Note: the PDK is modified. The flow below ran on ASAP7 with modified .lib files, in which the cells' delays, pin capacitances and power were randomly rescaled. The results are therefore not those of the original ASAP7. The other PDK files (.lef, .gds, wire RC) are unchanged.

--- src/rtl/uproc_pkg.sv ---
// Shared definitions for the uProcessor datapath registers.
package uproc_pkg;

    localparam int REG_MODE_W = 3;

    // Operation select for the universal register.
    typedef enum logic [REG_MODE_W-1:0] {
        MODE_HOLD = 3'b000,
        MODE_LOAD = 3'b001,
        MODE_SHL  = 3'b010,
        MODE_SHR  = 3'b011,
        MODE_ROL  = 3'b100,
        MODE_ROR  = 3'b101,
        MODE_INC  = 3'b110,
        MODE_DEC  = 3'b111
    } reg_mode_t;

endpackage

--- src/rtl/reg_universal_next.sv ---
// Combinational next-state logic of the universal register: given the
// current contents and the operation, produce the next contents and carry.
module reg_universal_next
    import uproc_pkg::*;
#(
    parameter int SIZE = 8
) (
    input  logic [SIZE-1:0]       q,
    input  logic                  cout,
    input  logic [SIZE-1:0]       d,
    input  logic                  sin,
    input  logic [REG_MODE_W-1:0] mode,
    output logic [SIZE-1:0]       q_n,
    output logic                  cout_n
);

    reg_mode_t mode_e;
    assign mode_e = reg_mode_t'(mode);

    // Select the operation; carry for INC/DEC comes from a SIZE+1-bit result.
    always_comb begin
        // NOTE: defaults first so every path assigns both outputs and no latch is inferred.
        q_n    = q;
        cout_n = cout;
        case (mode_e)
            MODE_HOLD: begin
                q_n    = q;
                cout_n = cout;
            end
            MODE_LOAD: begin
                q_n    = d;
                cout_n = 1'b0;
            end
            MODE_SHL: begin
                q_n    = {q[SIZE-2:0], sin};
                cout_n = q[SIZE-1];
            end
            MODE_SHR: begin
                q_n    = {sin, q[SIZE-1:1]};
                cout_n = q[0];
            end
            MODE_ROL: begin
                q_n    = {q[SIZE-2:0], q[SIZE-1]};
                cout_n = q[SIZE-1];
            end
            MODE_ROR: begin
                q_n    = {q[0], q[SIZE-1:1]};
                cout_n = q[0];
            end
            MODE_INC: {cout_n, q_n} = {1'b0, q} + (SIZE+1)'(1);
            MODE_DEC: {cout_n, q_n} = {1'b0, q} - (SIZE+1)'(1);
            default: begin
                q_n    = q;
                cout_n = cout;
            end
        endcase
    end

endmodule

--- src/rtl/reg_universal_ce.sv ---
// Universal SIZE-bit datapath register: hold, load, shift, rotate,
// increment and decrement under a clock enable, with registered carry
// and zero flags. Serves as accumulator, shifter, PC or loop counter.
module reg_universal_ce
    import uproc_pkg::*;
#(
    parameter int              SIZE = 8,
    parameter logic [SIZE-1:0] SET  = '0
) (
    input  logic                  clk,
    input  logic                  Reset,
    input  logic                  CE,
    input  logic [REG_MODE_W-1:0] Mode,
    input  logic [SIZE-1:0]       D,
    input  logic                  SIn,
    output logic [SIZE-1:0]       Q,
    output logic                  Cout,
    output logic                  Zero
);

    logic [SIZE-1:0] q_q, q_d, q_n;
    logic            cout_q, cout_d, cout_n;
    logic            zero_q, zero_d;

    reg_universal_next #(.SIZE(SIZE)) u_next (
        .q      (q_q),
        .cout   (cout_q),
        .d      (D),
        .sin    (SIn),
        .mode   (Mode),
        .q_n    (q_n),
        .cout_n (cout_n)
    );

    // Clock enable gates the operation; Zero tracks the value being written.
    always_comb begin
        q_d    = q_q;
        cout_d = cout_q;
        zero_d = zero_q;
        if (CE) begin
            q_d    = q_n;
            cout_d = cout_n;
            zero_d = (q_n == '0);
        end
    end

    // State flops; synchronous reset takes priority over everything else.
    always_ff @(posedge clk) begin
        // NOTE: non-blocking assignments so all flops update from pre-edge values.
        if (Reset) begin
            q_q    <= SET;
            cout_q <= 1'b0;
            zero_q <= (SET == '0);
        end else begin
            q_q    <= q_d;
            cout_q <= cout_d;
            zero_q <= zero_d;
        end
    end

    assign Q    = q_q;
    assign Cout = cout_q;
    assign Zero = zero_q;

endmodule
--- config.mk ---
export PLATFORM = asap7
export DESIGN_NAME = reg_universal_ce
export DESIGN_NICKNAME = d
export VERILOG_FILES = /design/src/rtl/uproc_pkg.sv /design/src/rtl/reg_universal_next.sv /design/src/rtl/reg_universal_ce.sv
export SDC_FILE = /design/constraint.sdc
export NUM_CORES = 1
export LEC_CHECK = 0
export ABC_AREA = 0
export BUFFER_PORTS_ARGS = -buffer_cell BUFx2_ASAP7_75t_R
export CAP_MARGIN = 5
export CORE_MARGIN = 1
export CORE_UTILIZATION = 54
export CORNER = TC
export DETAILED_ROUTE_END_ITERATION = 16
export PLACE_DENSITY = 0.76
export SYNTH_ARGS = -nofsm -noshare
export SYNTH_HDL_FRONTEND = slang
export SYNTH_SLANG_ARGS = --single-unit
export TC_NLDM_LIB_FILES = /design/modified/asap7sc7p5t_AO_RVT_TT_nldm_211120.lib /design/modified/asap7sc7p5t_INVBUF_RVT_TT_nldm_220122.lib /design/modified/asap7sc7p5t_OA_RVT_TT_nldm_211120.lib /design/modified/asap7sc7p5t_SIMPLE_RVT_TT_nldm_211120.lib /design/modified/asap7sc7p5t_SEQ_RVT_TT_nldm_220123.lib
--- constraint.sdc ---
# times in ps, capacitances in fF
create_clock -name clk -period 414 [get_ports clk]
set_clock_uncertainty 10 [all_clocks]
set_input_delay 0 -clock clk [delete_from_list [all_inputs] [get_ports clk]]
set_output_delay 0 -clock clk [all_outputs]
set_load 5 [all_outputs]
--- asap7_excerpts/config.mk ---
# Excerpt of asap7/config.mk
# The design's config.mk overrides what is set with ?=.
export DONT_USE_CELLS          = *x1p*_ASAP7* *xp*_ASAP7*
export DONT_USE_CELLS          += SDF* ICG*
export MIN_ROUTING_LAYER       ?= M2
export MIN_CLK_ROUTING_LAYER   ?= M4
export MAX_ROUTING_LAYER       ?= M7
--- asap7_excerpts/tech.lef ---
# Excerpt of asap7/lef/asap7_tech_1x_201209.lef
LAYER M1
  TYPE ROUTING ;
  DIRECTION VERTICAL ;
  PITCH 0.036 ;
  WIDTH 0.018 ;
END M1
LAYER M2
  TYPE ROUTING ;
  DIRECTION HORIZONTAL ;
  WIDTH 0.018 ;
  PITCH 0.045 0.036 ;
END M2
LAYER M3
  TYPE ROUTING ;
  DIRECTION VERTICAL ;
  PITCH 0.036 ;
  WIDTH 0.018 ;
END M3
LAYER M4
  TYPE ROUTING ;
  DIRECTION HORIZONTAL ;
  PITCH 0.048 ;
  WIDTH 0.024 ;
END M4
LAYER M5
  TYPE ROUTING ;
  DIRECTION VERTICAL ;
  PITCH 0.048 ;
  WIDTH 0.024 ;
END M5
LAYER M6
  TYPE ROUTING ;
  DIRECTION HORIZONTAL ;
  PITCH 0.064 ;
  WIDTH 0.032 ;
END M6
LAYER M7
  TYPE ROUTING ;
  DIRECTION VERTICAL ;
  PITCH 0.064 ;
  WIDTH 0.032 ;
  TYPE ROUTING ;
  DIRECTION VERTICAL ;
END M7
# Excerpt of asap7/lef/asap7sc7p5t_28_R_1x_220121a.lef
SITE asap7sc7p5t
  CLASS CORE ;
  SIZE 0.054 BY 0.270 ;
END asap7sc7p5t
--- asap7_excerpts/setRC.tcl ---
# Excerpt of asap7/setRC.tcl
# Resistance in kohm and capacitance in fF, per um of wire. Final timing uses extracted values instead.
set_layer_rc -layer M2 -resistance 4.62311E-02 -capacitance 1.84542E-01
set_layer_rc -layer M3 -resistance 3.63251E-02 -capacitance 1.53955E-01
set_layer_rc -layer M4 -resistance 2.03083E-02 -capacitance 1.89434E-01
set_layer_rc -layer M5 -resistance 1.93005E-02 -capacitance 1.71593E-01
set_layer_rc -layer M6 -resistance 1.18619E-02 -capacitance 1.76146E-01
set_layer_rc -layer M7 -resistance 1.25311E-02 -capacitance 1.47030E-01
set_wire_rc -signal -resistance 3.23151E-02 -capacitance 1.73323E-01
set_wire_rc -clock -resistance 5.13971E-02 -capacitance 1.44549E-01
--- asap7_excerpts/modified/cells.lib ---
/* Modified .lib (not the original ASAP7 values) */
/* Excerpt of the modified library that the flow read. It holds, for a selection of cell families,
   the type with the most instances after synthesis (run 1). It also covers part of the worst setup
   path after layout (run 1). Some of that path's arcs have their delay table, with only the index
   points near the path's slews and loads. Of an arc's conditions, only those that set its delay on
   the path are kept. The other tables are samples, cut to their first index points. All files have
   the units and conditions of the first. Other cells, attributes and tables are omitted. */
/* /design/modified/asap7sc7p5t_AO_RVT_TT_nldm_211120.lib (modified) */
library (asap7sc7p5t_AO_RVT_TT_nldm_211120) {
  delay_model : table_lookup;
  capacitive_load_unit (1,ff);
  leakage_power_unit : "1pW";
  time_unit : "1ps";
  voltage_unit : "1V";
  nom_voltage : 0.7;
  lu_table_template (delay_template_7x7_x1) {
    variable_1 : input_net_transition;
    variable_2 : total_output_net_capacitance;
  }
  power_lut_template (power_template_7x7_x1) {
    variable_1 : input_transition_time;
    variable_2 : total_output_net_capacitance;
  }
  cell (AO21x1_ASAP7_75t_R) {
    area : 0.08748;
    leakage_power () {
      value : 55.8132;
    }
    pin (Y) {
      direction : output;
      function : "(A1 * A2) + (B)";
      max_capacitance : 46.08;
      timing () {
        related_pin : "A1";
        timing_sense : positive_unate;
        timing_type : combinational;
        cell_rise (delay_template_7x7_x1) {
          index_1 ("5, 10, 20");
          index_2 ("0.72, 1.44");
          values ( \
            "11.6117, 13.8907", \
            "12.3832, 14.6612", \
            "13.8005, 16.0809" \
          );
        }
      }
      internal_power () {
        related_pin : "B";
        when : "(!A1 * !A2)";
        rise_power (power_template_7x7_x1) {
          index_1 ("5, 10, 20");
          index_2 ("0.72, 1.44, 2.88");
          values ( \
            "0.082879, 0.0862033, 0.0889249", \
            "0.0794678, 0.0826043, 0.085426", \
            "0.0761255, 0.078769, 0.0823296" \
          );
        }
      }
    }
    pin (A1) {
      direction : input;
      capacitance : 0.517103;
    }
    pin (A2) {
      direction : input;
      capacitance : 0.530119;
    }
    pin (B) {
      direction : input;
      capacitance : 0.530785;
    }
  }
}
/* /design/modified/asap7sc7p5t_INVBUF_RVT_TT_nldm_220122.lib (modified) */
library (asap7sc7p5t_INVBUF_RVT_TT_nldm_211120) {
  lu_table_template (delay_template_7x7_x1) {
    variable_1 : input_net_transition;
    variable_2 : total_output_net_capacitance;
  }
  cell (BUFx2_ASAP7_75t_R) {
    area : 0.0729;
    leakage_power () {
      value : 91.4054;
    }
    pin (Y) {
      direction : output;
      function : "A";
      max_capacitance : 92.16;
      timing () {
        related_pin : "A";
        timing_sense : positive_unate;
        timing_type : combinational;
        cell_rise (delay_template_7x7_x1) {
          index_1 ("5, 10");
          index_2 ("1.44, 2.88, 5.76");
          values ( \
            "11.1404, 13.3216, 17.252", \
            "12.3098, 14.4451, 18.4476" \
          );
        }
      }
    }
    pin (A) {
      direction : input;
      capacitance : 0.534279;
    }
  }
  cell (INVx1_ASAP7_75t_R) {
    area : 0.04374;
    leakage_power () {
      value : 49.1124;
    }
    pin (Y) {
      direction : output;
      function : "!A";
      max_capacitance : 46.08;
      timing () {
        related_pin : "A";
        timing_sense : negative_unate;
        timing_type : combinational;
        cell_rise (delay_template_7x7_x1) {
          index_1 ("5, 10");
          index_2 ("0.72, 1.44, 2.88");
          values ( \
            "7.52879, 10.727, 16.9773", \
            "9.4823, 12.6613, 18.8711" \
          );
        }
      }
    }
    pin (A) {
      direction : input;
      capacitance : 0.564134;
    }
  }
}
/* /design/modified/asap7sc7p5t_OA_RVT_TT_nldm_211120.lib (modified) */
library (asap7sc7p5t_OA_RVT_TT_nldm_211120) {
  lu_table_template (delay_template_7x7_x1) {
    variable_1 : input_net_transition;
    variable_2 : total_output_net_capacitance;
  }
  cell (OA211x2_ASAP7_75t_R) {
    area : 0.11664;
    leakage_power () {
      value : 93.4831;
    }
    pin (Y) {
      direction : output;
      function : "(A1 * B * C) + (A2 * B * C)";
      max_capacitance : 92.16;
      timing () {
        related_pin : "B";
        timing_sense : positive_unate;
        timing_type : combinational;
        when : "(A1 * A2 * C)";
        cell_fall (delay_template_7x7_x1) {
          index_1 ("10, 20");
          index_2 ("1.44, 2.88, 5.76");
          values ( \
            "41.2556, 45.7835, 52.9405", \
            "44.9521, 49.4581, 56.6636" \
          );
        }
      }
      timing () {
        related_pin : "C";
        timing_sense : positive_unate;
        timing_type : combinational;
        when : "(A1 * !A2 * B)";
        cell_rise (delay_template_7x7_x1) {
          index_1 ("10, 20");
          index_2 ("1.44, 2.88");
          values ( \
            "31.6941, 36.346", \
            "33.7774, 38.4192" \
          );
        }
      }
    }
    pin (A1) {
      direction : input;
      capacitance : 0.546663;
    }
    pin (A2) {
      direction : input;
      capacitance : 0.578937;
    }
    pin (B) {
      direction : input;
      capacitance : 0.441069;
    }
    pin (C) {
      direction : input;
      capacitance : 0.452988;
    }
  }
  cell (OA22x2_ASAP7_75t_R) {
    area : 0.1458;
    pin (Y) {
      direction : output;
      function : "(A1 * B1) + (A1 * B2) + (A2 * B1) + (A2 * B2)";
      max_capacitance : 92.16;
      timing () {
        related_pin : "B2";
        timing_sense : positive_unate;
        timing_type : combinational;
        when : "(A1 * !A2 * !B1)";
        cell_fall (delay_template_7x7_x1) {
          index_1 ("20, 40");
          index_2 ("1.44, 2.88");
          values ( \
            "34.3894, 38.5055", \
            "41.5354, 45.6532" \
          );
        }
      }
    }
    pin (A1) {
      direction : input;
      capacitance : 0.612903;
    }
    pin (A2) {
      direction : input;
      capacitance : 0.656167;
    }
    pin (B1) {
      direction : input;
      capacitance : 0.56017;
    }
    pin (B2) {
      direction : input;
      capacitance : 0.621218;
    }
  }
}
/* /design/modified/asap7sc7p5t_SIMPLE_RVT_TT_nldm_211120.lib (modified) */
library (asap7sc7p5t_SIMPLE_RVT_TT_nldm_211120) {
  lu_table_template (delay_template_7x7_x1) {
    variable_1 : input_net_transition;
    variable_2 : total_output_net_capacitance;
  }
  power_lut_template (power_template_7x7_x1) {
    variable_1 : input_transition_time;
    variable_2 : total_output_net_capacitance;
  }
  cell (AND3x1_ASAP7_75t_R) {
    area : 0.08748;
    leakage_power () {
      value : 63.4788;
    }
    pin (Y) {
      direction : output;
      function : "(A * B * C)";
      max_capacitance : 46.08;
      timing () {
        related_pin : "A";
        timing_sense : positive_unate;
        timing_type : combinational;
        cell_rise (delay_template_7x7_x1) {
          index_1 ("5, 10");
          index_2 ("0.72, 1.44");
          values ( \
            "16.4274, 19.2642", \
            "17.3993, 20.2715" \
          );
        }
      }
    }
    pin (A) {
      direction : input;
      capacitance : 0.548472;
    }
    pin (B) {
      direction : input;
      capacitance : 0.514304;
    }
    pin (C) {
      direction : input;
      capacitance : 0.51363;
    }
  }
  cell (NAND2x1_ASAP7_75t_R) {
    area : 0.08748;
    leakage_power () {
      value : 80.2872;
    }
    pin (Y) {
      direction : output;
      function : "(!A) + (!B)";
      max_capacitance : 46.08;
      timing () {
        related_pin : "B";
        timing_sense : negative_unate;
        timing_type : combinational;
        cell_rise (delay_template_7x7_x1) {
          index_1 ("5, 10, 20");
          index_2 ("0.72, 1.44, 2.88");
          values ( \
            "7.66129, 10.4492, 15.7831", \
            "9.24742, 11.9834, 17.3285", \
            "12.1106, 15.2697, 20.6129" \
          );
        }
      }
      internal_power () {
        related_pin : "B";
        rise_power (power_template_7x7_x1) {
          index_1 ("5, 10");
          index_2 ("0.72, 1.44, 2.88");
          values ( \
            "0.230735, 0.239914, 0.247347", \
            "0.221658, 0.228849, 0.237167" \
          );
        }
      }
    }
    pin (A) {
      direction : input;
      capacitance : 1.11891;
    }
    pin (B) {
      direction : input;
      capacitance : 1.11907;
    }
  }
  cell (NOR2x1_ASAP7_75t_R) {
    area : 0.08748;
    leakage_power () {
      value : 72.2153;
    }
    pin (Y) {
      direction : output;
      function : "(!A * !B)";
      max_capacitance : 46.08;
      timing () {
        related_pin : "A";
        timing_sense : negative_unate;
        timing_type : combinational;
        cell_rise (delay_template_7x7_x1) {
          index_1 ("5, 10, 20");
          index_2 ("0.72, 1.44");
          values ( \
            "7.21701, 9.39869", \
            "8.38622, 10.5851", \
            "10.2426, 12.6894" \
          );
        }
      }
    }
    pin (A) {
      direction : input;
      capacitance : 1.06144;
    }
    pin (B) {
      direction : input;
      capacitance : 1.07821;
    }
  }
  cell (OR3x1_ASAP7_75t_R) {
    area : 0.08748;
    pin (Y) {
      direction : output;
      function : "(A) + (B) + (C)";
      max_capacitance : 46.08;
      timing () {
        related_pin : "C";
        timing_sense : positive_unate;
        timing_type : combinational;
        cell_fall (delay_template_7x7_x1) {
          index_1 ("10, 20, 40, 80");
          index_2 ("0.72, 1.44, 2.88");
          values ( \
            "34.0166, 38.2248, 45.1866", \
            "36.4601, 40.6625, 47.5955", \
            "40.775, 45.0188, 51.9997", \
            "46.9533, 51.3774, 58.6007" \
          );
        }
      }
    }
    pin (A) {
      direction : input;
      capacitance : 0.67432;
    }
    pin (B) {
      direction : input;
      capacitance : 0.630491;
    }
    pin (C) {
      direction : input;
      capacitance : 0.630817;
    }
  }
  cell (OR4x1_ASAP7_75t_R) {
    area : 0.10206;
    leakage_power () {
      value : 54.1844;
    }
    pin (Y) {
      direction : output;
      function : "(A) + (B) + (C) + (D)";
      max_capacitance : 46.08;
      timing () {
        related_pin : "B";
        timing_sense : positive_unate;
        timing_type : combinational;
        cell_fall (delay_template_7x7_x1) {
          index_1 ("20, 40, 80, 160");
          index_2 ("2.88, 5.76, 11.52");
          values ( \
            "56.3924, 69.3154, 92.374", \
            "61.8532, 74.7618, 97.7688", \
            "70.7728, 84.0431, 107.29", \
            "84.4565, 97.8879, 121.447" \
          );
        }
      }
    }
    pin (A) {
      direction : input;
      capacitance : 0.679639;
    }
    pin (B) {
      direction : input;
      capacitance : 0.629115;
    }
    pin (C) {
      direction : input;
      capacitance : 0.624466;
    }
    pin (D) {
      direction : input;
      capacitance : 0.646644;
    }
  }
  cell (XNOR2x2_ASAP7_75t_R) {
    area : 0.16038;
    leakage_power () {
      value : 227.076;
    }
    pin (Y) {
      direction : output;
      function : "(A * B) + (!A * !B)";
      max_capacitance : 92.16;
      timing () {
        related_pin : "A";
        timing_sense : positive_unate;
        timing_type : combinational;
        when : "B";
        cell_rise (delay_template_7x7_x1) {
          index_1 ("5, 10");
          index_2 ("1.44, 2.88, 5.76");
          values ( \
            "16.7581, 19.5862, 24.4431", \
            "17.6417, 20.4695, 25.3273" \
          );
        }
      }
    }
    pin (A) {
      direction : input;
      capacitance : 0.962928;
    }
    pin (B) {
      direction : input;
      capacitance : 0.930945;
    }
  }
}
/* /design/modified/asap7sc7p5t_SEQ_RVT_TT_nldm_220123.lib (modified) */
library (asap7sc7p5t_SEQ_RVT_TT_nldm_220123) {
  lu_table_template (delay_template_7x7) {
    variable_1 : input_net_transition;
    variable_2 : total_output_net_capacitance;
  }
  power_lut_template (passive_power_template_7x1) {
    variable_1 : input_transition_time;
  }
  cell (DFFHQNx1_ASAP7_75t_R) {
    area : 0.2916;
    leakage_power () {
      value : 227.44;
    }
    pin (QN) {
      direction : output;
      function : "IQN";
      max_capacitance : 46.08;
      timing () {
        related_pin : "CLK";
        timing_sense : non_unate;
        timing_type : rising_edge;
        cell_fall (delay_template_7x7) {
          index_1 ("5, 10, 20");
          index_2 ("5.76, 11.52");
          values ( \
            "69.9438, 90.1627", \
            "71.6476, 91.8616", \
            "74.8564, 95.0774" \
          );
        }
      }
    }
    pin (CLK) {
      direction : input;
      capacitance : 0.564936;
      internal_power () {
        when : "(!D * !QN)";
        fall_power (passive_power_template_7x1) {
          index_1 ("5, 10");
          values ( \
            "0.59679, 0.593221" \
          );
        }
      }
    }
    pin (D) {
      direction : input;
      capacitance : 0.664998;
    }
    ff (IQN,IQNN) {
      clocked_on : "CLK";
      next_state : "!D";
    }
  }
}
Results with the modified .lib:
# Use of the excerpt's cells after synthesis (run 1)
# synth_cell_usage
lib_cell,count,total_area_um2
INVx1,19,0.831
NAND2x1,14,1.225
AO21x1,12,1.050
BUFx2,12,0.875
DFFHQNx1,10,2.916
AND3x1,10,0.875
OA211x2,8,0.933
OR4x1,8,0.816
NOR2x1,6,0.525
OR3x1,4,0.350
XNOR2x2,3,0.481
OA22x2,2,0.292
types not in the excerpt (20),51,6.401
all cells,159,17.569

# Worst setup path after layout (run 1), arc by arc
# With extracted wires. A load is pins plus wire; the timer also models wire resistance, so a delay can differ from the table's value at that load.
# layout_path_start
path_type,reg2reg
launch_clk_at_ps,25.7
# layout_path_arcs
lib_cell,arc,edge_in_out,input_wire_delay_ps,input_slew_ps,load_cap_fF,arc_delay_ps,t_out_ps
DFFHQNx1,CLK->QN,rise->fall,0.0,14.3,7.72,79.6,105.3
OR4x1,B->Y,fall->fall,0.9,67.2,3.24,69.4,175.5
OR3x1,C->Y,fall->fall,0.4,38.7,1.46,44.8,220.7
OA22x2,B2->Y,fall->fall,0.2,21.1,0.52,32.2,253.0
OA211x2,B->Y,fall->fall,0.0,11.4,1.83,42.9,296.0
NAND2x1,B->Y,fall->rise,0.2,18.9,0.65,11.5,307.7
OA211x2,C->Y,rise->rise,0.1,15.3,0.93,31.1,338.9
# layout_path_end
arrival_ps,338.9
t_required_ps,418.8
setup_slack_ps,79.8

Results with the modified .lib:
==> results of run 1 <==
## worst max path at each step
stage	startpoint	end	slack (ps)
after floorplan	Q[3]$_SDFFE_PP0P_	Q[7]$_SDFFE_PP0P_	109
after global placement	Q[2]$_SDFFE_PP0P_	Q[7]$_SDFFE_PP0P_	89
after detailed placement	Q[2]$_SDFFE_PP0P_	Q[7]$_SDFFE_PP0P_	79
after CTS	Q[2]$_SDFFE_PP0P_	Q[7]$_SDFFE_PP0P_	83
after global routing	Q[2]$_SDFFE_PP0P_	Q[7]$_SDFFE_PP0P_	77
final	Q[2]$_SDFFE_PP0P_	Q[7]$_SDFFE_PP0P_	80
## state kept, by name (all words and copies together), names as in the netlist
signal  cells
Zero        1
Q           8
Cout        1
## routing by layer
layer	global-route usage	up-vias
M3	0.153	88
M6	0	0
M5	0.0245	0
M4	0.0170	18
M1	-	619
M2	0.187	816
M7	0	-
## stage by stage
stage / power [mW] / utilization
6_report: 0.107 / 0.662
5_1_grt: 0.110 / 0.662
4_1_cts: 0.107 / 0.662
3_5_place_dp: 0.0851 / 0.639
3_3_place_gp: 0.0848 / 0.639
2_1_floorplan: 0.0779 / -
## power by group through the flow
stage / clock (mW) / sequential (mW) / combinational, mW
2_1_floorplan: 0 / 0.0345 / 0.0434
3_3_place_gp: 0 / 0.0373 / 0.0475
3_5_place_dp: 0 / 0.0373 / 0.0478
4_1_cts: 0.0212 / 0.0365 / 0.0492
5_1_grt: 0.0222 / 0.0368 / 0.0514
6_report: 0.0210 / 0.0366 / 0.0493
## placed cells by master, fill, tap and decap left out, types with 2 or more instances in the layout
master / synthesis / layout
AND2x2: 9 / 9
AND3x1: 10 / 10
AND4x1: 5 / 5
AND5x1: 2 / 2
AO21x1: 12 / 12
AO221x1: 3 / 3
AO22x1: 2 / 2
AO32x1: 2 / 2
AOI211x1: 6 / 6
AOI21x1: 3 / 3
BUFx2: 12 / 33
BUFx3: 1 / 2
DFFHQNx1: 10 / 10
INVx1: 19 / 19
NAND2x1: 14 / 14
NAND3x1: 3 / 3
NOR2x1: 6 / 6
OA211x2: 8 / 8
OA21x2: 5 / 5
OA22x2: 2 / 2
OR2x2: 2 / 2
OR3x1: 4 / 4
OR4x1: 8 / 8
XNOR2x2: 3 / 3
## final cells by class
type | count | share of cell area
clock buffers | 3 | 0.0108
clock inverters | 1 | 0.00288
inverters | 19 | 0.0410
multi-input cells | 116 | 0.627
flip-flops and latches | 10 | 0.144
well taps | 40 | 0.0576
repair buffers | 32 | 0.117
## cell families (layout without fill, tap and decap cells)
family	Yosys count	after routing
buffers and inverters	33	55
DFF	10	10
xor gates and xnor gates	4	4
and+or+nand+nor	65	65
AOI/OAI and AO/OA	47	47
## worst reg2reg max path: stages (launching register included)
cell      delay (ps)
DFFHQNx1          80
OR4x1             70
OR3x1             45
OA22x2            32
OA211x2           43
NAND2x1           12
OA211x2           31
## what timing repair did
action                    4_1_cts  5_1_grt
setup buffers                   0        0
hold endpoints to repair        6        0
hold buffers                    6        0
==> reports/metrics.csv, run 1 <==
metric,value,unit
Hold WC Path Type,in2reg,
width of the die,7.70,um
die height,7.70,um
"Slowest-stage cell, CP",DFFHQNx1,
post-synthesis compound-gate area fraction,0.331,
asr flop ratio synth,0,
XOR/XNOR Fraction of Synth Area,0.0365,
Power Internal,0.0641,mW
ANT nets after route,0,
ys flop type,DFFHQNx1,
largest net degree at the start of global routing,38,
DRC errors left,0,
status,"complete, no violations",
global-route wire length before repair,616,um
Starting Density,0.574,
Layout area overhead,15.4,%
Mapped Area,17.6,um^2
Worst-Skew Late Latency,26,ps
Leakage,10.7,nW
Mapped Avg Cell Area,0.110,um^2
min-delay src,Reset,
"Cell Chain, Critical Path","OR4x1, OR3x1, OA22x2, OA211x2, NAND2x1, OA211x2",
via/cell ratio,6.97,
DP Cell Count,211,
Combinational Power Share,0.462,
Resized Gates After CTS,0,
Clock H-tree levels,1,
largest family of logic cells by synthesized area,simple AND/OR/NAND/NOR gates,
max-cap viol count,0,
Hold WS,2.81,ps
Syn Inst Count,159,
layout cell share with drive strength beyond 1,0.370,
Worst path depth,6,
M2 Wirelength,150,um
Final Setup Violations,0,
fin nets,197,
synth warn,1,
Final Critical Period,334,ps
Multi-input gate area,12.7,um^2
core area,30.6,um^2
PortBufs,24,
routability cong.,0.480,
syn_nets,174,
sequential share of power,0.342,
RSZ-0062 raised after global routing,no,
setup slack after placement,79.4,ps
Iter 0 DRT Violations,13,
Adder-Cell Fraction of Synth Area,0,
total number of vias,1541,
CP most frequent cell,OA211x2,
commonest cells in the synthesized netlist,"19 x INVx1, 14 x NAND2x1, 12 x AO21x1, 12 x BUFx2",
# fillers,186,
Worst setup EP type,register,
sw frac,0.400,
Crit Path Category,reg2reg,
Clock Tree Buf Depth,2,
fin cells,221,
PnR worst setup slack,79.8,ps
crit-path max FO,9,
vias in the first global route,1406,
WP data required,419,ps
global-route usage over all layers,0.0789,
"Buf+Inv Stages, Crit Path",0,
GR Overflow Total,0,
r2r startpoint,Q[2]$_SDFFE_PP0P_,
distinct cell type count of the synthesized netlist,32,
final instance area,20.3,um^2
top-level I/O count,25,
critical path's top delay family,simple AND/OR/NAND/NOR gates,
post-DP HPWL,284,um
RR Endpoint,Q[7]$_SDFFE_PP0P_,
Crit path arrival time,339,ps
Worst Hold End,Q[3]$_SDFFE_PP0P_,
M3 Routed Length,178,um
clock sinks,10,
Root Driver,BUFx2,
maximum VDD drop,0.00306,V
M4 wire len,29,um
CP peak stage delay,80,ps
top-area cell type share of the netlist area,0.166,
Pre-antenna DRT Iters,3,
simple logic cell fraction of the synthesized area,0.356,
wire length per cell,1.68,um
PD cells,5280,nW/um^2
clock share of power,0.196,
top sig layer,M5,
crit start category,register,
worst-margin pin slew,95.3,ps
sw power,0.0428,mW
"Seq/Total Area, Yosys",0.166,
fin crit share,0.807,
Sequential Area,2.92,um^2
DP Area,19.6,um^2
Post-Route WL,372,um
Area contributors post-synth,"DFFHQNx1 17%, NAND2x1 7.0%, AO21x1 6.0%",
CTS buffer count,3,
Clock transition at path regs,15,ps
setup TNS,0,ps
relative slew slack,0.702,
worst reg-to-reg path cell count,6,
final hold vios,0,
Worst Hold Depth,5,
TritonCTS clock tree,done,
Ant. Diodes,0,
die area,59.3,um^2
dominant cell type by area after synthesis,DFFHQNx1,
FMAX,2990,MHz
reg2reg setup slack,80,ps
Rows,20,
most frequent cell after synthesis,INVx1,
#FFs+latches synth,10,
max-slew violations,0,
No activity file was read; power rests on OpenSTA's default activity.
==> run 2, diff against run 1 <==
--- a/config.mk
+++ b/config.mk
@@ -9,10 +9,10 @@
 export BUFFER_PORTS_ARGS = -buffer_cell BUFx2_ASAP7_75t_R
 export CAP_MARGIN = 5
 export CORE_MARGIN = 1
-export CORE_UTILIZATION = 54
+export CORE_UTILIZATION = 51
 export CORNER = TC
 export DETAILED_ROUTE_END_ITERATION = 16
-export PLACE_DENSITY = 0.76
+export PLACE_DENSITY = 0.75
 export SYNTH_ARGS = -nofsm -noshare
 export SYNTH_HDL_FRONTEND = slang
 export SYNTH_SLANG_ARGS = --single-unit
==> constraint.sdc (replaced) <==
# times in ps, capacitances in fF
create_clock -name clk -period 270 [get_ports clk]
set_clock_uncertainty 10 [all_clocks]
set_input_delay 0 -clock clk [delete_from_list [all_inputs] [get_ports clk]]
set_output_delay 0 -clock clk [all_outputs]
set_load 5 [all_outputs]
Results with the modified .lib:
==> run 2 against run 1 <==
The run now ends with negative setup slack unresolved. Worst hold slack better by 0.58 ps. Largest power group unchanged. Count of clock-buffer cells in the layout unchanged. Critical endpoint unchanged. Global-route usage up 0.67 points. Register-to-register slack worse by 94 ps. Clock power up 40%. Utilization down 1.4 points. Critical path depth unchanged. Combinational power up 78%. Worst setup slack worse by 94 ps. Non-clock buffer count up 13.
==> reports/metrics.csv, run 2 (synthesis gave the netlist of run 1 again) <==
metric,value,unit,change
status,"finished, violations left",,
violated checks,negative setup slack,,
maximum VDD drop,0.00532,V,+74%
DP Cell Count,224,,+6.2%
Layout area overhead,21.9,%,
Clock H-tree levels,1,,unchanged
Rows,21,,+5.0%
core area,33.1,um^2,+8.0%
Ant. Diodes,0,,unchanged
"Cell Chain, Critical Path","OR4x1, OR3x1, OA22x2, OA211x2, NAND2x1, OA211x2",,
GRT M3 Usage,0.194,,+0.0408
"Buf+Inv Stages, Crit Path",0,,unchanged
layout cell share with drive strength beyond 1,0.409,,+0.0392
via/cell ratio,7.08,,+1.5%
"commonest non-fill, non-tap cell in the layout",BUFx2,,
worst-margin pin slew,59.3,ps,-36.1 ps
Pre-antenna DRT Iters,2,,-1
top-level I/O count,25,,unchanged
Crit Path Category,reg2reg,,
fin nets,210,,+6.6%
max reg flops,8,,unchanged
clock sinks,10,,unchanged
CP peak stage delay,53,ps,-26 ps
GR peak layer,M3,,
post-DP HPWL,329,um,+16%
critical path's top delay family,compound AO/OA/AOI/OAI gates,,
fin cells,235,,+6.3%
setup TNS,-16.1,ps,-16.1 ps
PnR worst setup slack,-14.3,ps,-94.1 ps
setup slack after placement,-17.5,ps,-96.9 ps
max-cap viol count,0,,unchanged
Final Critical Period,284,ps,-49.9 ps
ANT nets after route,0,,unchanged
Clock Tree Buf Depth,2,,unchanged
final hold vios,0,,unchanged
GR Overflow Total,0,,unchanged
PortBufs,24,,unchanged
relative slew slack,0.815,,+0.113
PD cells,7940,nW/um^2,+50%
Leakage,11.9,nW,+11%
Worst setup EP type,register,,
wire length per cell,1.79,um,+6.2%
Crit path arrival time,288,ps,-51 ps
fin crit share,1.05,,+0.246
Starting Density,0.531,,-0.0425
Final Setup Violations,2,,+2
Post-Route WL,420,um,+13%
CTS buffer count,3,,unchanged
routability cong.,0.492,,+2.5%
most used cells in the layout excluding fill and tap cells,"32 x BUFx2, 19 x INVx1, 16 x BUFx3",,
DRC errors left,0,,unchanged
global-route usage over all layers,0.0857,,+0.00674
RSZ-0062 raised after global routing,yes,,
Clock transition at path regs,14,ps,-2 ps
crit-path max FO,2,,-7
Hold WS,3.39,ps,+0.583 ps
FMAX,3520,MHz,+18%
Design Power,0.170,mW,+59%
die height,7.87,um,+2.2%
WP data required,273,ps,-145 ps
Worst-Skew Late Latency,25,ps,about the same
"Slowest-stage cell, CP",DFFHQNx1,,
M4 usage,0.0167,,-0.000294
total number of vias,1664,,+8.0%
CP most frequent cell,OA211x2,,
die area,61.9,um^2,+4.4%
TritonCTS clock tree,done,,
vias in the first global route,1571,,+12%
grt M2 use,0.183,,-0.00455
width of the die,7.87,um,+2.2%
global-route wire length before repair,681,um,+11%
largest net degree at the start of global routing,21,,-45%
Root Driver,BUFx2,,
Iter 0 DRT Violations,55,,+42
# fillers,196,,+5.4%
max-slew violations,0,,unchanged
Hold WC Path Type,in2reg,,
crit start category,register,,
## run 2: cell count changes in the layout (fill, tap and decap cells not counted), sizes merged
cell / delta
BUF: +13
INV: -1
## run 2: tightest hold or removal path, delay by kind of cell
family | cells | cell delay [ps]
buffers and inverters | 4 | 43
AOI/OAI and AO/OA | 1 | 8
## run 2: final timing paths
check,from,to,slack (ps),depth (start not counted)
worst max-delay path,Q[1]$_SDFFE_PP0P_,Q[7]$_SDFFE_PP0P_,-14,6
worst max register to register,Q[1]$_SDFFE_PP0P_,Q[7]$_SDFFE_PP0P_,-14,6
worst min register to register,Cout$_SDFFE_PP0P_,Cout$_SDFFE_PP0P_,57,3
worst min-delay path,Reset,Q[1]$_SDFFE_PP0P_,3,5
## run 2: area by class of cell
type / instances / area, um^2 / share of cell area
clock buffers: 3 / 0.219 / 0.0102
inverters: 19 / 0.831 / 0.0388
multi-input cells: 116 / 12.7 / 0.594
flip-flops and latches: 10 / 2.92 / 0.136
well taps: 42 / 1.22 / 0.0572
repair buffers: 45 / 3.51 / 0.164
## run 2: timing repair
action                     CTS  global route
gates cloned                 0             0
resized for setup            0             0
pin swaps                    3             1
setup buffers                2             1
hold endpoints to repair     6             0
hold buffers                 5             0
setup endpoints to repair    2             3
## run 2: report_power, final
group / leakage, nW / internal, mW / switching [mW]
clock: 0.137 / 0.0139 / 0.0156
combinational: 9.52 / 0.0397 / 0.0482
sequential: 2.24 / 0.0505 / 0.00223
total: 11.9 / 0.104 / 0.0660
## run 2: per-stage QoR
step / cell area [um^2] / utilization
6_report: 21.4 / 0.648
4_1_cts: 21.3 / 0.645
5_1_grt: 21.4 / 0.648
2_1_floorplan: 17.6 / -
3_3_place_gp: 20.6 / 0.622
3_5_place_dp: 20.6 / 0.622
## run 2: metal layers
metal / wire [um] / up-vias
M7: 0 / -
M6: 0 / 0
M5: 13 / 0
M4: 44 / 19
M2: 143 / 890
M1: - / 644
M3: 220 / 111
==> run 3, diff against run 2 <==
--- a/config.mk
+++ b/config.mk
@@ -7,7 +7,7 @@
 export LEC_CHECK = 0
 export ABC_AREA = 0
 export BUFFER_PORTS_ARGS = -buffer_cell BUFx2_ASAP7_75t_R
-export CAP_MARGIN = 5
+export CAP_MARGIN = 20
 export CORE_MARGIN = 1
 export CORE_UTILIZATION = 51
 export CORNER = TC
==> constraint.sdc (replaced) <==
# times in ps, capacitances in fF
create_clock -name clk -period 270 [get_ports clk]
set_clock_uncertainty 10 [all_clocks]
set_input_delay 40.5 -clock clk [delete_from_list [all_inputs] [get_ports clk]]
set_output_delay 40.5 -clock clk [all_outputs]
set_load 5 [all_outputs]
Results with the modified .lib:
==> run 3 against run 2 <==
The flow still finishes with violations (negative setup slack). Via count decreased by 2.8%. Non-clock buffer count decreased by 1. Routed wire length decreased by 4.0%. Combinational power decreased by 0.5%. Flip-flop and latch count unchanged. Sequential power about the same. First-iteration DRC count decreased by 44%. Final area increased by 0.20%. Global-route usage decreased by 0.48 points. Worst hold slack improved by 9.5 ps. Critical endpoint unchanged. Worst setup slack got worse by 2.8 ps.
==> reports/metrics.csv, run 3 (synthesis gave the netlist of run 1 again) <==
metric,value,unit,change
"commonest non-fill, non-tap cell in the layout",BUFx2,,
worst-margin pin slew,41.8,ps,-17.5 ps
Pre-antenna DRT Iters,3,,+1
GR Overflow Total,0,,unchanged
width of the die,7.87,um,unchanged
Crit Path Category,reg2reg,,
fin crit share,1.06,,+0.0103
Clock Tree Buf Depth,2,,unchanged
Final Setup Violations,3,,+1
Leakage,11.9,nW,+0.10%
DRC errors left,0,,unchanged
CTS buffer count,3,,unchanged
Ant. Diodes,0,,unchanged
global-route usage over all layers,0.0808,,-0.00485
critical path's top delay family,simple AND/OR/NAND/NOR gates,,
total number of vias,1617,,-2.8%
post-DP HPWL,330,um,about the same
PortBufs,24,,unchanged
"Slowest-stage cell, CP",DFFHQNx1,,
relative slew slack,0.869,,+0.0546
top-level I/O count,25,,unchanged
max reg flops,8,,unchanged
global-route wire length before repair,649,um,-4.7%
Clock transition at path regs,16,ps,+3 ps
most used cells in the layout excluding fill and tap cells,"27 x BUFx2, 20 x BUFx3, 19 x INVx1",,
cts-stage hold buffer count,0,,-5
violated checks,negative setup slack,,
ANT nets after route,0,,unchanged
max-slew violations,0,,unchanged
die area,61.9,um^2,unchanged
crit-path max FO,2,,unchanged
wire length per cell,1.71,um,-4.0%
WP data required,274,ps,about the same
via/cell ratio,6.88,,-2.8%
layout cell share with drive strength beyond 1,0.409,,unchanged
max-cap viol count,0,,unchanged
Rows,21,,unchanged
Final Critical Period,287,ps,+2.79 ps
Post-Route WL,403,um,-4.0%
# fillers,201,,+2.6%
PD cells,8010,nW/um^2,+0.96%
fin nets,209,,-0.48%
status,"finished, violations left",,
FMAX,3480,MHz,-0.97%
TritonCTS clock tree,done,,
maximum VDD drop,0.00557,V,+4.8%
PnR worst setup slack,-17.1,ps,-2.79 ps
Iter 0 DRT Violations,31,,-44%
Root Driver,BUFx2,,
vias in the first global route,1553,,-1.1%
setup TNS,-19.5,ps,-3.42 ps
CP most frequent cell,OA211x2,,
fin cells,235,,unchanged
Resized Gates After CTS,0,,unchanged
final hold vios,0,,unchanged
Layout area overhead,22.2,%,
"Buf+Inv Stages, Crit Path",0,,unchanged
Worst-Skew Late Latency,26,ps,about the same
CP peak stage delay,53,ps,about the same
clock sinks,10,,unchanged
Hold WC Path Type,in2reg,,
die height,7.87,um,unchanged
Starting Density,0.531,,unchanged
Worst setup EP type,register,,
final instance area,21.5,um^2,+0.20%
Clock H-tree levels,1,,unchanged
core area,33.1,um^2,unchanged
routability cong.,0.486,,-1.2%
Crit path arrival time,291,ps,+3 ps
crit start category,register,,
reg2reg setup slack,-17,ps,-3 ps
"Cell Chain, Critical Path","OR4x1, OR3x1, OA22x2, OA211x2, NAND2x1, OA211x2",,
DP Area,21.1,um^2,+2.6%
DP Cell Count,230,,+2.7%
RSZ-0062 raised after global routing,yes,,
largest net degree at the start of global routing,16,,-24%
run 3: final timing paths:
| kind | from | endpoint | cells after the start |
|---|---|---|---|
| worst max-delay path | Q[0]$_SDFFE_PP0P_ | Q[7]$_SDFFE_PP0P_ | 6 |
| worst min-delay path | Reset | Q[2]$_SDFFE_PP0P_ | 2 |
| worst max register to register | Q[0]$_SDFFE_PP0P_ | Q[7]$_SDFFE_PP0P_ | 6 |
| worst min register to register | Zero$_SDFFE_PP1P_ | Zero$_SDFFE_PP1P_ | 3 |
run 3: stage by stage:
stage               setup WS (ps)  hold WS, ps  total power [mW]   util
finish                      -17.1         12.9             0.172  0.649
global route                -19.6         11.9             0.177  0.649
CTS                         -13.0         13.6             0.170  0.646
detailed placement          -15.7         42.6             0.140  0.638
global placement            -13.3         42.4             0.139  0.638
floorplan                   -35.1         24.7             0.119      -
run 3: final cells by class:
cell class                      count  area [um^2]  share of cell area
Clock inverter                      1       0.0583             0.00272
Sequential cell                    10         2.92               0.136
Multi-Input combinational cell    116         12.7               0.592
Clock buffer                        3        0.219              0.0102
Tap cell                           42         1.22              0.0571
Inverter                           19        0.831              0.0387
Timing Repair Buffer               44         3.50               0.163
run 3: what timing repair did:
| action | in CTS | in global routing |
|---|---|---|
| pin swaps | 3 | 7 |
| setup endpoints to repair | 3 | 3 |
| setup buffers | 0 | 2 |
run 3: power by group:
group          total, mW  switching, mW  internal (mW)  leakage [nW]
clock             0.0321         0.0176         0.0145         0.186
sequential        0.0524        0.00213         0.0503          2.24
combinational     0.0874         0.0475         0.0399          9.48
total              0.172         0.0673          0.105          11.9
run 3: per-layer routing:
metal / GRT usage / vias to the layer above / wire [um]
M2: 0.180 / 854 / 148
M5: 0.0101 / 0 / 10
M7: 0 / - / 0
M6: 0 / 0 / 0
M1: - / 643 / -
M4: 0.0174 / 14 / 38
M3: 0.181 / 106 / 206
